**src/rtl/alm_mult_pipe.sv**
```systemverilog
// alm_mult_pipe
// Pipelined Mitchell-style approximate log multiplier (ALM).
// Each operand is reduced to a leading-one index k and a fixed-point fraction.
// The fractions are truncated to M bits with set-one compensation. The k values
// and the fractions are then added. A piecewise-linear antilog turns the sum
// back into an approximate product.
//
// Pipeline: 3 stages, all advancing together on a global enable.
//   stage 1 : sign / magnitude / leading-one detect / fraction encode + truncate
//   stage 2 : fraction sum S and exponent sum E
//   stage 3 : antilog, zero forcing, sign restore -> output register
//
// Ports
//   clk          clock, rising edge
//   rst_n        asynchronous active-low reset
//   in_valid     operand valid
//   in_ready     operand ready (= !out_valid || out_ready)
//   in_a, in_b   operands, WIDTH bits
//   in_signed    1: operands are two's complement, 0: unsigned
//   in_tag       sideband tag carried with the transaction
//   out_valid    result valid
//   out_ready    downstream ready
//   out_product  approximate product, 2*WIDTH bits
//   out_tag      tag of the transaction on out_product
module alm_mult_pipe #(
  parameter int WIDTH = 16,
  parameter int M     = 6,
  parameter int TAG_W = 4
) (
  input  logic               clk,
  input  logic               rst_n,
  input  logic               in_valid,
  output logic               in_ready,
  input  logic [WIDTH-1:0]   in_a,
  input  logic [WIDTH-1:0]   in_b,
  input  logic               in_signed,
  input  logic [TAG_W-1:0]   in_tag,
  output logic               out_valid,
  input  logic               out_ready,
  output logic [2*WIDTH-1:0] out_product,
  output logic [TAG_W-1:0]   out_tag
);

  localparam int F  = WIDTH - 1;            // fraction bits
  localparam int KW = $clog2(WIDTH);        // leading-one index width
  localparam int EW = KW + 1;               // exponent sum width
  localparam int SW = 2 * WIDTH + F + 1;    // antilog shifter width

  localparam logic [EW:0] ONE_SH = 1;

  // Whole pipe stalls together; a stage only moves when the output can drain.
  logic en;
  assign en       = !out_valid || out_ready;
  assign in_ready = en;

  // ---------------------------------------------------------------------------
  // Stage 1 combinational encode, one copy per operand
  // ---------------------------------------------------------------------------
  logic [1:0][WIDTH-1:0] opnd;
  logic [1:0][F-1:0]     frac_raw;
  logic [1:0][F-1:0]     frac_trunc;
  logic [1:0][KW-1:0]    lead;
  logic [1:0]            nonzero;

  assign opnd[0] = in_a;
  assign opnd[1] = in_b;

  generate
    for (genvar gi = 0; gi < 2; gi++) begin : g_enc
      logic [WIDTH:0]  mag;
      logic [KW-1:0]   k;
      logic [WIDTH:0]  rem;

      always_comb begin
        // WIDTH+1 bits so the most negative operand keeps its full magnitude.
        mag = (in_signed && opnd[gi][WIDTH-1]) ? -{1'b1, opnd[gi]} : {1'b0, opnd[gi]};
        k = '0;
        for (int i = 0; i < WIDTH; i++) begin
          if (mag[i]) k = KW'(i);
        end
        // Strip the leading one, then left-align the remainder into F bits.
        rem = mag ^ ((WIDTH + 1)'(1) << k);
        frac_raw[gi] = F'(rem << (F - int'(k)));
      end

      assign lead[gi]    = k;
      assign nonzero[gi] = |mag;

      if (M < F) begin : g_trunc
        // Keep the top M fraction bits and put a one just below them, which
        // centres the truncation error instead of always rounding down.
        localparam logic [F-1:0] LOW_MASK = F'((64'd1 << (F - M)) - 64'd1);
        localparam logic [F-1:0] SET_BIT  = F'(64'd1 << (F - M - 1));
        assign frac_trunc[gi] = (frac_raw[gi] & ~LOW_MASK) | SET_BIT;
      end else begin : g_full
        assign frac_trunc[gi] = frac_raw[gi];
      end
    end
  endgenerate

  // ---------------------------------------------------------------------------
  // Pipeline registers
  // ---------------------------------------------------------------------------
  logic             v1, sg1, z1;
  logic [F-1:0]     fa1, fb1;
  logic [KW-1:0]    ka1, kb1;
  logic [TAG_W-1:0] tag1;

  logic             v2, sg2, z2;
  logic [F:0]       s2;
  logic [EW-1:0]    e2;
  logic [TAG_W-1:0] tag2;

  // ---------------------------------------------------------------------------
  // Stage 3 combinational antilog
  // ---------------------------------------------------------------------------
  logic [SW-1:0]      mant_w;
  logic [EW:0]        shamt;
  logic [2*WIDTH-1:0] mag_p;
  logic [2*WIDTH-1:0] prod;

  always_comb begin
    // S below 2^F: mantissa 1.S scaled by 2^E.
    // S at or above 2^F: the carry already supplies the integer one, so S is
    // used directly with one extra doubling.
    if (s2[F]) begin
      mant_w = SW'(s2);
      shamt  = {1'b0, e2} + ONE_SH;
    end else begin
      mant_w = SW'({1'b1, s2[F-1:0]});
      shamt  = {1'b0, e2};
    end
    mag_p = (2 * WIDTH)'((mant_w << shamt) >> F);
    if (z2)       prod = '0;
    else if (sg2) prod = -mag_p;
    else          prod = mag_p;
  end

  always_ff @(posedge clk or negedge rst_n) begin
    if (!rst_n) begin
      v1          <= 1'b0;
      sg1         <= 1'b0;
      z1          <= 1'b0;
      fa1         <= '0;
      fb1         <= '0;
      ka1         <= '0;
      kb1         <= '0;
      tag1        <= '0;
      v2          <= 1'b0;
      sg2         <= 1'b0;
      z2          <= 1'b0;
      s2          <= '0;
      e2          <= '0;
      tag2        <= '0;
      out_valid   <= 1'b0;
      out_product <= '0;
      out_tag     <= '0;
    end else if (en) begin
      // Stage 1
      v1   <= in_valid;
      fa1  <= frac_trunc[0];
      fb1  <= frac_trunc[1];
      ka1  <= lead[0];
      kb1  <= lead[1];
      sg1  <= in_signed & (in_a[WIDTH-1] ^ in_b[WIDTH-1]);
      z1   <= !(nonzero[0] && nonzero[1]);
      tag1 <= in_tag;
      // Stage 2
      v2   <= v1;
      s2   <= {1'b0, fa1} + {1'b0, fb1};
      e2   <= {1'b0, ka1} + {1'b0, kb1};
      sg2  <= sg1;
      z2   <= z1;
      tag2 <= tag1;
      // Stage 3
      out_valid   <= v2;
      out_product <= prod;
      out_tag     <= tag2;
    end
  end

endmodule

```
**config.mk**
```make
export PLATFORM = asap7
export DESIGN_NAME = alm_mult_pipe
export DESIGN_NICKNAME = d
export VERILOG_FILES = /design/src/rtl/alm_mult_pipe.sv
export SDC_FILE = /design/constraint.sdc
export NUM_CORES = 1
export LEC_CHECK = 0
export BUFFER_PORTS_ARGS = -buffer_cell BUFx2_ASAP7_75t_R
export CORE_AREA = 1 1 15.9 16.1
export CORNER = BC
export DETAILED_ROUTE_END_ITERATION = 12
export DIE_AREA = 0 0 16.9 17.1
export HOLD_SLACK_MARGIN = 2.0
export MAX_ROUTING_LAYER = M5
export PLACE_DENSITY = 0.82
export SLEW_MARGIN = 20
export SYNTH_ARGS = -nofsm -noshare
export SYNTH_HDL_FRONTEND = slang
export SYNTH_SLANG_ARGS = --single-unit
```
**constraint.sdc**
```tcl
# times in ps, capacitances in fF
create_clock -name clk -period 410 [get_ports clk]
set_clock_uncertainty 5 [all_clocks]
set_input_delay 61.5 -clock clk [delete_from_list [all_inputs] [get_ports clk]]
set_output_delay 61.5 -clock clk [all_outputs]
set_load 5 [all_outputs]
```
=== Word level (Yosys, flattened, before mapping) ===
Cells that the tools add are included.

* Bits in registers: 94
* Input port bits: 41
* Output and inout port bits: 38
* Word-level logic and storage cells: 77

* $add $sub $neg: 8
* Shift-type cells: 5
* Mux-type cells: 35
* Bitwise logic cells: 4
* Reduce and logical (&&, ||, !) cells: 8

{| class="wikitable"
|+ Operators with widths
! kind !! number
|-
| $mux 4 || 22
|-
| $mux 32 || 2
|-
| $shl 17x32->15 || 2
|-
| $shl 16x6->47 || 1
|-
| $mux 17 || 2
|-
| $neg 17->17 || 2
|-
| $reduce_or 17->1 || 2
|-
| $shl 1x4->17 const A || 2
|-
| $xor 17x17->17 || 2
|-
| $neg 32->32 || 1
|-
| $add 15x15->16 || 1
|-
| $mux 3 || 4
|-
| $sub 4x4->5 const A || 2
|-
| $add 5x1->6 const B || 1
|-
| $mux 6 || 1
|-
| $add 4x4->5 || 1
|-
| $mux 2 || 2
|-
| $logic_and 1x1->1 || 3
|-
| $logic_not 1->1 || 2
|-
| $mux 1 || 2
|-
| $and 1x1->1 || 1
|-
| $logic_or 1x1->1 || 1
|-
| $xor 1x1->1 || 1
|}

=== Logic depth before layout (Yosys ltp) ===
Gate-level depths: netlist of run 1.

* Depth in word-level cells: 20
* Gate-level depth with buffers: 15
* Gate-level depth less buffers: 13

=== Worst setup path after synthesis of run 1 ===
OpenSTA, ideal clock, no wires.

* Path kind: in2reg
* Start point: in in_a[2]
* End point: reg fa1[12]
* Setup time: 5.3 ps
* Arrival: 371.7 ps
* Data required time: 399.7 ps
* Slack: 28.0 ps
* Stages on the path: 15
* Path buffers: 5
* Path through: BUFx3 > OR4x1 > BUFx3 > BUFx3 > OR4x1 > NAND2x1 > XNOR2x2 > AOI22x1 > AO32x1 > BUFx2 > BUFx4f > NAND2x1 > OA211x2 > OA33x2 > OA22x2

* Longest elaborated chain between the ends: 19
* Elaborated cells on any way between the ends: 20
* Classes of those cells: 2 x add/sub; 2 x shift; 15 x mux; 1 x bitwise

{| class="wikitable"
|+ Ends and longest elaborated chain
! item !! RTL line !! RTL
|-
| start, declared || 34 || <nowiki>input logic [WIDTH-1:0] in_a,</nowiki>
|-
| $neg 17->17 || 76 || <nowiki>mag = (in_signed && opnd[gi][WIDTH-1]) ? -{1'b1, opnd[gi]} : {1'b0, opnd[gi]};</nowiki>
|-
| $mux 17 * || 76 ||
|-
| parallel branches: the longest is 16 deep, another holds $mux 4 || - ||
|-
| $shl 17x32->15 * || 83 || <nowiki>frac_raw[gi] = F'(rem << (F - int'(k)));</nowiki>
|-
| end signal, assigned || 161 || <nowiki>fa1 <= frac_trunc[0];</nowiki>
|-
| end, declared || 105 || <nowiki>logic [F-1:0] fa1, fb1;</nowiki>
|}

Every way passes the cells marked *.
A chain may end at the register's enable or synchronous reset.

=== Worst setup path in the final report of run 1 ===
* Start point: reg e2[0]
* End point: reg out_product[24]

* Longest elaborated chain between the ends: 6

{| class="wikitable"
|+ Ends and longest elaborated chain
! item !! RTL line !! RTL
|-
| start, declared || 111 || <nowiki>logic [EW-1:0] e2;</nowiki>
|-
| start signal, assigned || 171 || <nowiki>e2 <= {1'b0, ka1} + {1'b0, kb1};</nowiki>
|-
| $add 5x1->6 || 128 || <nowiki>shamt = {1'b0, e2} + ONE_SH;</nowiki>
|-
| $mux 6 * || 126 || <nowiki>if (s2[F]) begin</nowiki>
|-
| $shl 16x6->47 * || 133 || <nowiki>mag_p = (2 * WIDTH)'((mant_w << shamt) >> F);</nowiki>
|-
| $neg 32->32 || 135 || <nowiki>else if (sg2) prod = -mag_p;</nowiki>
|-
| $mux 32 * || 135 ||
|-
| $mux 32 * || 134 || <nowiki>if (z2) prod = '0;</nowiki>
|-
| end signal, assigned || 177 || <nowiki>out_product <= prod;</nowiki>
|-
| end, declared || 40 || <nowiki>output logic [2*WIDTH-1:0] out_product,</nowiki>
|}

Every way passes the cells marked *; elsewhere a longest branch is shown, timed or not.

==> metrics.txt, run 1 <==
status=complete, no violations; post-CTS resize count=0; vias after detailed routing=10376; Longest Clk Path Bufs=2; arrival time at the worst endpoint=424 ps; via count of the first global-routing pass=9397; total setup violations reported at the end of the flow=0; total gr overflow=0; sum of negative setup slack=0 ps; maximum operating frequency=2.56 GHz; first-pass detailed-route iteration total=4; growth of design area from synthesis to finish=8.63%; Min-Delay Path Class=in -> reg; clock group share of total power=0.070; ys async rst share=1.00; multi-input combinational cell area=92.0 sq um; top cell type's share of synthesized area=0.237; areal power density over the cells=18900 mW/mm^2; top cells by instance count after synthesis=INVx1_ASAP7_75t_R, NAND2x1_ASAP7_75t_R, AND2x2_ASAP7_75t_R, DFFASRHQNx1_ASAP7_75t_R, AO21x1_ASAP7_75t_R; antenna cell count=0; final hold violation count=0; sw frac=0.501; Tcrit/Tclk final=0.952; static power due to leakage=84.8 nW; critical path type=reg -> reg; Syn Area/Cell=0.125 sq um; Post-Syn Area=134 sq um; CTS H-Tree Depth=3; transition at the pin with the smallest max-transition slack=193 ps; setup repair bufs after CTS=0; ratio of cells with drive above 1 in the final layout=0.359; most area-consuming cells after synthesis=DFFASRHQNx1_ASAP7_75t_R, NAND2x1_ASAP7_75t_R, AND2x2_ASAP7_75t_R; number of top-level pins=79; endpoint kind of the worst setup timing path=flip-flop; die area=289 sq um; post-detailed-route via-to-cell ratio=7.85; most instantiated flip-flop cell in the synthesis netlist=DFFASRHQNx1_ASAP7_75t_R; number of instances in the synthesized netlist=1077; die extent in y=17.1 microns; cell total after placement=1306; Sequential Power Share=0.178; pin count of the biggest net entering global routing=61; Combinational Power Share=0.752; RSZ-0062 raised after global routing=no; half-perimeter wire length after detailed placement=2090 microns; Synth Register Bits=84; most area-hungry cell type in the Yosys netlist=DFFASRHQNx1_ASAP7_75t_R; shortest period the worst path allows=390 ps; remaining max-slew budget at the tightest pin=0.398; Critical Path Source Type=flip-flop; fill cell total of the finished layout=1218; DRT antenna net count=0; detail-routed net length per standard cell=2.02 microns; number of port buffers=78; clock buffer count from CTS=9; max-cap viol count=0; post-layout net count=1257; Largest stage delay, worst path=67 ps; worst endpoint required time=443 ps; highest fanout seen on the critical path=11; worst-skew pair later-pin latency=51 ps; sequential area share after synthesis=0.237; GRT Overall Usage=0.146; Root Driver=BUFx4_ASAP7_75t_R; number of cells in the finished layout apart from fillers=1322; master of the slowest instance on the critical path=DFFASRHQNx1_ASAP7_75t_R; peak ir drop on the vdd network=9.32 mV; clock sink count=84; Site Rows=55; Placer Congestion=0.738; drc violations=0; clock-pin slew of the registers on the worst-case setup and hold paths=22 ps; Net Switching=1.38 mW; starting density of the core=0.608; Std-Cell Core Area=221 sq um; critical path, cell by cell=OR4x1, XNOR2x2, AND2x2, AND2x2, OAI21x1, AND5x1, AND3x1, AND3x1, OA211x2, AO221x1; number of hold buffers added after CTS=0; TritonCTS clock tree=done; YS warnings=1; most repeated cell in the gate-level netlist after synthesis=INVx1_ASAP7_75t_R; post-synthesis cell type count=42; area used by sequential logic in the layout=31.8 sq um; horizontal extent of the die=16.9 microns; wire length of the first global-routing pass=4450 microns; number of DRC markers in iteration 0=228; total internal power=1.38 mW; number of pins exceeding their max-slew limit in the final report=0; final wirelength=2670 microns
-- worst paths after layout --
| check | end | slack, ps | cells after the start | from |
|---|---|---|---|---|
| setup / recovery | out_product[24] | 20 | 10 | e2[0] |
| hold / removal | tag1[3] | 16 | 2 | in_tag[3] |
| setup reg to reg | out_product[24] | 20 | 10 | e2[0] |
| hold reg to reg | v2 | 32 | 1 | v1 |
| max in group asynchronous | out_tag[2] | 265 | 2 | rst_n |
| min in group asynchronous | out_product[26] | 39 | 1 | rst_n |
-- per-layer routing --
layer	global-route usage	vias up	wire length [microns]
M7	-	-	0
M6	-	0	0
M5	0.0252	0	66
M4	0.0172	71	214
M3	0.237	604	1410
M2	0.265	5683	980
M1	-	4018	-
-- flip-flops by register name (all words and copies together), names as in the netlist --
| name | count |
|---|---|
| e2 | 5 |
| fa1 | 7 |
| fb1 | 6 |
| ka1 | 4 |
| kb1 | 4 |
| out_product | 32 |
| out_tag | 4 |
| out_valid | 1 |
| s2 | 7 |
| sg1 | 1 |
| sg2 | 1 |
| tag1 | 4 |
| tag2 | 4 |
| v1 | 1 |
| v2 | 1 |
| z1 | 1 |
| z2 | 1 |
-- critical path: cells and delay by family (launching register included) --
kind	cells	cell delay [ps]
and+or+nand+nor	6	204
xor gates and xnor gates	1	35
DFF	1	67
AOI/OAI and AO/OA	3	60
-- cells in the final DEF (no fill, tap or decap), types with 31 or more instances in the layout --
cell type,count
BUFx2_ASAP7_75t_R,78
AO21x1_ASAP7_75t_R,61
AO32x1_ASAP7_75t_R,31
AND2x2_ASAP7_75t_R,84
OR3x1_ASAP7_75t_R,49
OA21x2_ASAP7_75t_R,49
OA211x2_ASAP7_75t_R,40
DFFASRHQNx1_ASAP7_75t_R,84
NOR2x1_ASAP7_75t_R,47
INVx1_ASAP7_75t_R,98
AND3x1_ASAP7_75t_R,54
TIEHIx1_ASAP7_75t_R,84
XNOR2x2_ASAP7_75t_R,31
OR2x2_ASAP7_75t_R,31
NAND2x1_ASAP7_75t_R,88
-- stage by stage --
stage	power [mW]	setup slack (ps)	util	hold slack (ps)	cell area, sq um
2_1_floorplan	2.34	28.0	-	30.6	138
3_3_place_gp	2.54	28.1	0.652	31.7	144
3_5_place_dp	2.56	26.2	0.652	31.5	144
4_1_cts	2.75	22.0	0.661	14.7	146
5_1_grt	2.85	10.6	0.661	13.3	146
6_report	2.76	19.8	0.661	15.7	146
-- kinds of logic (layout without fill, tap and decap cells) --
| kind of cell | count (synthesis) | count (layout) | synth area share |
|---|---|---|---|
| adder cells (fa/ha/maj) | 9 | 9 | 0.0137 |
| flip-flops | 84 | 84 | 0.237 |
| AND/OR/NAND/NOR | 428 | 428 | 0.298 |
| XOR/XNOR | 58 | 58 | 0.0694 |
| other | 1 | 84 | 0.000326 |
| buffers and inverters | 173 | 225 | 0.0763 |
| AO/OA/AOI/OAI | 324 | 324 | 0.305 |
-- power by group through the flow --
stage                     sequential, mW  clock (mW)  combinational, mW
after floorplan                    0.471           0               1.87
after global placement             0.500           0               2.04
after detailed placement           0.502           0               2.06
after CTS                          0.493       0.193               2.06
after global routing               0.499       0.202               2.15
final                              0.492       0.192               2.08
-- cell type report --
| type | count | share of cell area |
|---|---|---|
| clock inverter | 7 | 0.00761 |
| timing repair buffer | 110 | 0.0590 |
| tie | 84 | 0.0252 |
| sequential | 84 | 0.219 |
| tap | 110 | 0.0220 |
| clock buffer | 9 | 0.00630 |
| multi-input combinational | 819 | 0.631 |
| inverter | 99 | 0.0298 |
Note: power is estimated with default switching activity, not from simulation.
==> run 2: changes to the inputs <==
--- a/constraint.sdc
+++ b/constraint.sdc
@@ -5,2 +5,2 @@
 set_output_delay 61.5 -clock clk [all_outputs]
-set_load 5 [all_outputs]
+set_load 10 [all_outputs]
==> run 2 against run 1 <==
- combinational power is 4% higher
- core utilization fell by 0.11 points
- non-clock buffer count rose by 1
- wire length is 1.2% lower
- global-route usage is 0.27 points lower
- largest cell class unchanged
- largest power group unchanged
- highest routed layer unchanged
==> metrics.txt, run 2 (synthesized netlist as in run 1, its figures left out) <==
Longest Clk Path Bufs=2 (unchanged); arrival time at the worst endpoint=421 ps (was 424 ps); max reg flops=32 (unchanged); wire length of the first global-routing pass=4380 microns (was 4450 microns); die extent in y=17.1 microns (unchanged); maximum operating frequency=2.56 GHz (about the same); remaining max-slew budget at the tightest pin=0.445 (was 0.398); TritonCTS clock tree=done (unchanged); clock group share of total power=0.067 (was 0.070); Combinational Power Share=0.762 (was 0.752); post-CTS resize count=0 (unchanged); cell total after placement=1307 (was 1306); Tcrit/Tclk final=0.952 (about the same); post-detailed-route via-to-cell ratio=7.77 (was 7.85); Max Used Layer=M5 (unchanged); max-cap viol count=0 (unchanged); Sequential Power Share=0.171 (was 0.178); static power due to leakage=85.0 nW (was 84.8 nW); number of DRC markers in iteration 0=259 (was 228); sum of negative setup slack=0 ps (unchanged); wire length on M2=974 microns (was 980 microns); final hold violation count=0 (unchanged); number of hold buffers added after CTS=0 (unchanged); number of pins exceeding their max-slew limit in the final report=0 (unchanged); critical register-to-register path startpoint=e2[1] (was e2[0]); post-layout net count=1258 (was 1257); starting density of the core=0.608 (unchanged); endpoint of the worst hold-timing path=tag1[3] (unchanged); number of cell instances on the worst register-to-register path=11 (was 10); Std-Cell Core Area=221 sq um (unchanged); clock sink count=84 (unchanged); ratio of cells with drive above 1 in the final layout=0.359 (about the same); final wirelength=2640 microns (was 2670 microns); biggest registers after layout=out_product: 32 flops, fa1: 7 flops, s2: 7 flops (unchanged); areal power density over the cells=19500 mW/mm^2 (was 18900 mW/mm^2); first-pass detailed-route iteration total=4 (unchanged); Placer Congestion=0.728 (was 0.738); Site Rows=55 (unchanged); clock-pin slew of the registers on the worst-case setup and hold paths=21 ps (was 22 ps); M3 layer wire length in the routed design=1400 microns (was 1410 microns); critical path type=reg -> reg (unchanged); transition at the pin with the smallest max-transition slack=178 ps (was 193 ps); half-perimeter wire length after detailed placement=2090 microns (about the same); Net Switching=1.45 mW (was 1.38 mW); status=complete, no violations (unchanged); growth of design area from synthesis to finish=8.46% (was 8.63%); post-placement cell area=144 sq um (about the same); worst-skew pair later-pin latency=51 ps (about the same); most common library cell in the layout ignoring fill and taps=INVx1_ASAP7_75t_R (unchanged); Critical Path Source Type=flip-flop (unchanged); pin count of the biggest net entering global routing=61 (unchanged); total internal power=1.39 mW (was 1.38 mW); GRT Overall Usage=0.143 (was 0.146); number of port buffers=78 (unchanged); horizontal extent of the die=16.9 microns (unchanged); worst endpoint required time=441 ps (was 443 ps); number of top-level pins=79 (unchanged); endpoint kind of the worst setup timing path=flip-flop (unchanged); wire length on M4=215 microns (was 214 microns); number of cells in the finished layout apart from fillers=1323 (was 1322); CTS H-Tree Depth=3 (unchanged); Min-Delay Path Class=in -> reg (unchanged); DRT antenna net count=0 (unchanged); die area=289 sq um (unchanged); most used cells in the layout excluding fill and tap cells=INVx1_ASAP7_75t_R, NAND2x1_ASAP7_75t_R, AND2x2_ASAP7_75t_R, DFFASRHQNx1_ASAP7_75t_R, TIEHIx1_ASAP7_75t_R (unchanged); drc violations=0 (unchanged); sw frac=0.512 (was 0.501); total setup violations reported at the end of the flow=0 (unchanged); antenna cell count=0 (unchanged); peak ir drop on the vdd network=8.57 mV (was 9.32 mV); endpoint of the lowest-slack register-to-register path=out_product[24] (unchanged); highest fanout seen on the critical path=9 (was 11); setup slack of the worst register-to-register path=20 ps (about the same); detail-routed net length per standard cell=2.00 microns (was 2.02 microns); Hold Path Origin=in_tag[3] (unchanged); total gr overflow=0 (unchanged); register bank with the most flops=out_product (unchanged); via count of the first global-routing pass=9338 (was 9397); setup repair bufs after CTS=0 (unchanged); Root Driver=BUFx4_ASAP7_75t_R (unchanged); vias after detailed routing=10286 (was 10376); clock buffer count from CTS=9 (unchanged); shortest period the worst path allows=390 ps (about the same); RSZ-0062 raised after global routing=no (unchanged); hold depth=2 (unchanged); final instance area=145 sq um (was 146 sq um)
## run 2: cell types whose count changed in the layout (fill, tap and decap cells not counted), sizes merged
cell | previous run | this run
CKINVDC | 2 | 0
INV | 104 | 105
BUF | 119 | 121
## run 2: per-stage QoR
| step | utilization | hold slack, ps | total power, mW | setup WS (ps) |
|---|---|---|---|---|
| after floorplan | - | 30.6 | 2.42 | 28.0 |
| after global placement | 0.652 | 31.8 | 2.63 | 28.8 |
| after detailed placement | 0.652 | 32.0 | 2.64 | 26.4 |
| after CTS | 0.660 | 15.2 | 2.83 | 22.7 |
| after global routing | 0.660 | 13.6 | 2.93 | 11.2 |
| final | 0.660 | 16.1 | 2.84 | 19.7 |
## run 2: worst max-delay path, stage by stage (launching register included)
cell and delay (ps):
DFFASRHQNx1_ASAP7_75t_R 64, BUFx3_ASAP7_75t_R 26, OR5x1_ASAP7_75t_R 41, XOR2x2_ASAP7_75t_R 26
AND2x2_ASAP7_75t_R 23, AO32x1_ASAP7_75t_R 26, AO21x1_ASAP7_75t_R 24, NOR3x1_ASAP7_75t_R 14
AND4x1_ASAP7_75t_R 36, AND3x1_ASAP7_75t_R 44, OA211x2_ASAP7_75t_R 28, AO221x1_ASAP7_75t_R 15
## run 2: worst max-delay path by stage
stage / start / to / slack (ps) / cells after the start
after floorplan: in_a[2] / fa1[12] / 28 / 15
after CTS: e2[1] / out_product[24] / 23 / 11
after global placement: in_a[4] / fa1[12] / 29 / 12
after detailed placement: in_a[4] / fa1[12] / 26 / 12
after global routing: e2[1] / out_product[24] / 11 / 11
final: e2[1] / out_product[24] / 20 / 11
## run 2: cell type report
class                   instances  area, sq um
clock inverters                 6        0.554
fillers                      1201         75.1
inverters                      99         4.34
clock buffers                  10         1.09
well taps                     110         3.21
repair buffers                111         8.75
multi-input cells             819         92.0
tie cells                      84         3.67
flip-flops and latches         84         31.8
## run 2: power groups by stage
stage               combinational, mW  clock [mW]  sequential (mW)
global placement                 2.13           0            0.495
CTS                              2.15       0.193            0.488
global route                     2.24       0.201            0.494
detailed placement               2.15           0            0.497
floorplan                        1.95           0            0.471
finish                           2.16       0.190            0.487
## run 2: layer usage
layer	GRT usage	up-vias
M1	-	4020
M2	0.257	5627
M3	0.237	585
M4	0.0164	54
M5	0.0226	0
M6	-	0
M7	-	-
==> run 3: changes to the inputs <==
ABC_AREA = 1   (was unset)
CORE_AREA = 1 1 15.3 15.5   (was 1 1 15.9 16.1)
DIE_AREA = 0 0 16.3 16.5   (was 0 0 16.9 17.1)
MAX_ROUTING_LAYER = unset   (was M5)
PLACE_DENSITY = 0.83   (was 0.82)
==> run 3 against run 2 <==
- global-route usage down 4.1 points
- core utilization is 2.4 points higher
- sequential cell count unchanged
- wire length decreased by 16%
- hold slack worse by 1.7 ps
- cell count is the same
- critical endpoint is now out_product[27]
- largest cell class unchanged
- largest power group unchanged
- highest routed layer unchanged
==> metrics.txt, run 3 <==
status=complete, no violations (unchanged); total setup violations reported at the end of the flow=0 (unchanged); GRT Overall Usage=0.103 (was 0.143); multi-input combinational cell area=82.0 sq um (was 92.0 sq um); ys async rst share=1.00 (unchanged); most instantiated flip-flop cell in the synthesis netlist=DFFASRHQNx1_ASAP7_75t_R (unchanged); Root Driver=BUFx4_ASAP7_75t_R (unchanged); number of hold buffers added after CTS=0 (unchanged); detail-routed net length per standard cell=1.68 microns (was 2.00 microns); ratio of cells with drive above 1 in the final layout=0.234 (was 0.359); final wirelength=2220 microns (was 2640 microns); remaining max-slew budget at the tightest pin=0.504 (was 0.445); Hold Path Origin=in_tag[3] (unchanged); wire length of the first global-routing pass=3690 microns (was 4380 microns); endpoint kind of the worst setup timing path=flip-flop (unchanged); starting density of the core=0.613 (was 0.608); areal power density over the cells=23200 mW/mm^2 (was 19500 mW/mm^2); cell total after placement=1301 (was 1307); antenna cell count=0 (unchanged); final hold violation count=0 (unchanged); top cells by instance count after synthesis=INVx1_ASAP7_75t_R, NOR2x1_ASAP7_75t_R, NAND2x1_ASAP7_75t_R (was INVx1_ASAP7_75t_R, NAND2x1_ASAP7_75t_R, AND2x2_ASAP7_75t_R, DFFASRHQNx1_ASAP7_75t_R, AO21x1_ASAP7_75t_R); number of pins exceeding their max-slew limit in the final report=0 (unchanged); CTS H-Tree Depth=3 (unchanged); number of port buffers=78 (unchanged); area used by sequential logic in the layout=31.8 sq um (unchanged); post-placement cell area=136 sq um (was 144 sq um); number of instances in the synthesized netlist=1050 (was 1077); endpoint of the lowest-slack register-to-register path=out_product[27] (was out_product[24]); Sequential Power Share=0.166 (was 0.171); vias after detailed routing=8817 (was 10286); Syn Area/Cell=0.119 sq um (was 0.125 sq um); post-detailed-route via-to-cell ratio=6.66 (was 7.77); number of cell instances on the worst register-to-register path=17 (was 11); first-pass detailed-route iteration total=4 (unchanged); Min-Delay Path Class=in -> reg (unchanged); Post-Syn Area=125 sq um (was 134 sq um); max-cap viol count=0 (unchanged); half-perimeter wire length after detailed placement=1830 microns (was 2090 microns); die area=269 sq um (was 289 sq um); critical register-to-register path startpoint=s2[15] (was e2[1]); fill cell total of the finished layout=1120 (was 1201); critical path type=reg -> reg (unchanged); most area-hungry cell type in the Yosys netlist=DFFASRHQNx1_ASAP7_75t_R (unchanged); post-synthesis cell type count=38 (was 42); top cell type's share of synthesized area=0.255 (was 0.237); drc violations=0 (unchanged); Final Total Pwr=3.23 mW (was 2.84 mW); Site Rows=53 (was 55); final instance area=139 sq um (was 145 sq um); total gr overflow=0 (unchanged); Combinational Power Share=0.769 (was 0.762); Tcrit/Tclk final=0.959 (was 0.952); Worst Setup EP=out_product[27] (was out_product[24]); peak ir drop on the vdd network=8.26 mV (was 8.57 mV); Final Hold Slack=14.4 ps (was 16.1 ps); arrival time at the worst endpoint=425 ps (was 421 ps); static power due to leakage=75.1 nW (was 85.0 nW); post-layout net count=1262 (was 1258); maximum operating frequency=2.54 GHz (was 2.56 GHz); setup slack of the worst register-to-register path=17 ps (was 20 ps); horizontal extent of the die=16.3 microns (was 16.9 microns); clock group share of total power=0.065 (was 0.067); Std-Cell Core Area=204 sq um (was 221 sq um); number of top-level pins=79 (unchanged); pin count of the biggest net entering global routing=85 (was 61); biggest registers after layout=out_product: 32 flops, fa1: 7 flops, s2: 7 flops (unchanged); DRT antenna net count=0 (unchanged); Placer Congestion=0.576 (was 0.728); clock sink count=84 (unchanged); Longest Clk Path Bufs=2 (unchanged); most area-consuming cells after synthesis=DFFASRHQNx1_ASAP7_75t_R, OAI21x1_ASAP7_75t_R, NOR2x1_ASAP7_75t_R (was DFFASRHQNx1_ASAP7_75t_R, NAND2x1_ASAP7_75t_R, AND2x2_ASAP7_75t_R); Net Switching=1.75 mW (was 1.45 mW); transition at the pin with the smallest max-transition slack=159 ps (was 178 ps); final design utilization=0.684 (was 0.660); sum of negative setup slack=0 ps (unchanged); Synth Register Bits=84 (unchanged); register bank with the most flops=out_product (unchanged); clock-pin slew of the registers on the worst-case setup and hold paths=25 ps (was 21 ps); via count of the first global-routing pass=8273 (was 9338); worst-skew pair later-pin latency=50 ps (was 51 ps); worst setup timing slack at the placement stage=-7.50 ps (was 26.4 ps); sequential area share after synthesis=0.255 (was 0.237); number of DRC markers in iteration 0=119 (was 259); TritonCTS clock tree=done (unchanged); highest fanout seen on the critical path=13 (was 9); max reg flops=32 (unchanged); worst endpoint required time=441 ps (about the same); number of cells in the finished layout apart from fillers=1323 (unchanged); most used cells in the layout excluding fill and tap cells=INVx1_ASAP7_75t_R, NOR2x1_ASAP7_75t_R, NAND2x1_ASAP7_75t_R (was INVx1_ASAP7_75t_R, NAND2x1_ASAP7_75t_R, AND2x2_ASAP7_75t_R, DFFASRHQNx1_ASAP7_75t_R, TIEHIx1_ASAP7_75t_R); clock buffer count from CTS=9 (unchanged); sw frac=0.542 (was 0.512); worst setup path startpoint=s2[15] (was e2[1]); most common library cell in the layout ignoring fill and taps=INVx1_ASAP7_75t_R (unchanged); shortest period the worst path allows=393 ps (was 390 ps); die extent in y=16.5 microns (was 17.1 microns); most repeated cell in the gate-level netlist after synthesis=INVx1_ASAP7_75t_R (unchanged); growth of design area from synthesis to finish=11.6% (was 8.46%); total internal power=1.48 mW (was 1.39 mW); Critical Path Source Type=flip-flop (unchanged); YS warnings=1 (unchanged); slack of the critical path=16.7 ps (was 19.7 ps)
## run 3: cell types whose count changed in the layout (fill, tap and decap cells not counted), sizes merged, moves of 34 or more
cell	delta
AOI21	+60
OA211	-40
NAND2	+38
OR3	-48
OA21	-34
AND3	-42
OAI21	+85
NOR2	+82
INV	+67
## run 3: cells by family (layout without fill, tap and decap cells)
kind of cell,count (synthesis),after routing,share of synthesized area
and+or+nand+nor,363,363,0.280
AOI/OAI and AO/OA,321,321,0.284
buffers and inverters,212,296,0.0897
DFF,84,84,0.255
xor gates and xnor gates,60,60,0.0771
adders and majority gates,9,9,0.0147
other,1,84,0.000350
## run 3: worst min path at each step
stage          cells past startpoint  slack (ps)  endpoint
6_report                           2          14   tag1[3]
2_1_floorplan                      1          31    fa1[8]
3_3_place_gp                       1          33    fa1[8]
3_5_place_dp                       1          33    fa1[8]
5_1_grt                            2          12   tag1[0]
4_1_cts                            2          14   tag1[3]
## run 3: metal layers
layer / vias to the layer above / global-route usage / wire length (microns) / part of all wire
M1: 3591 / - / - / -
M2: 4790 / 0.212 / 737 / 0.33
M7: - / 0 / 0 / 0
M4: 51 / 0.0218 / 162 / 0.073
M5: 0 / 0.0206 / 55 / 0.025
M3: 385 / 0.241 / 1270 / 0.57
M6: 0 / 0 / 0 / 0
## run 3: power groups by stage
stage / clock [mW] / combinational, mW / sequential, mW
after floorplan: 0 / 2.24 / 0.528
after global placement: 0 / 2.42 / 0.546
after detailed placement: 0 / 2.45 / 0.548
after CTS: 0.209 / 2.47 / 0.538
after global routing: 0.219 / 2.59 / 0.543
final: 0.208 / 2.49 / 0.537
## run 3: final cells by class
| type | count | area share |
|---|---|---|
| tap | 106 | 0.0222 |
| timing repair buffer | 111 | 0.0627 |
| tie | 84 | 0.0263 |
| inverter | 169 | 0.0543 |
| clock buffer | 9 | 0.00659 |
| clock inverter | 7 | 0.0120 |
| multi-input combinational | 753 | 0.588 |
| sequential | 84 | 0.228 |
## run 3: repair_timing
item | CTS | global route
gates resized for setup | 0 | 1
setup buffers | 3 | 3
pin swaps | 1 | 1
endpoints found under the setup margin | 6 | 11
## run 3: critical path, cell delays in order, from the launching register on
cell	delay, ps
DFFASRHQNx1_ASAP7_75t_R	62
NOR2x2_ASAP7_75t_R	18
XOR2x2_ASAP7_75t_R	48
NAND2x1_ASAP7_75t_R	20
NAND2x1_ASAP7_75t_R	17
AND3x1_ASAP7_75t_R	19
AO21x1_ASAP7_75t_R	17
NAND2x1_ASAP7_75t_R	16
INVx1_ASAP7_75t_R	19
NOR3x2_ASAP7_75t_R	17
NAND3x2_ASAP7_75t_R	16
NOR3x2_ASAP7_75t_R	19
NAND3x2_ASAP7_75t_R	15
OAI21x1_ASAP7_75t_R	10
BUFx6f_ASAP7_75t_R	19
NAND3x1_ASAP7_75t_R	14
OAI21x1_ASAP7_75t_R	10
OAI21x1_ASAP7_75t_R	11
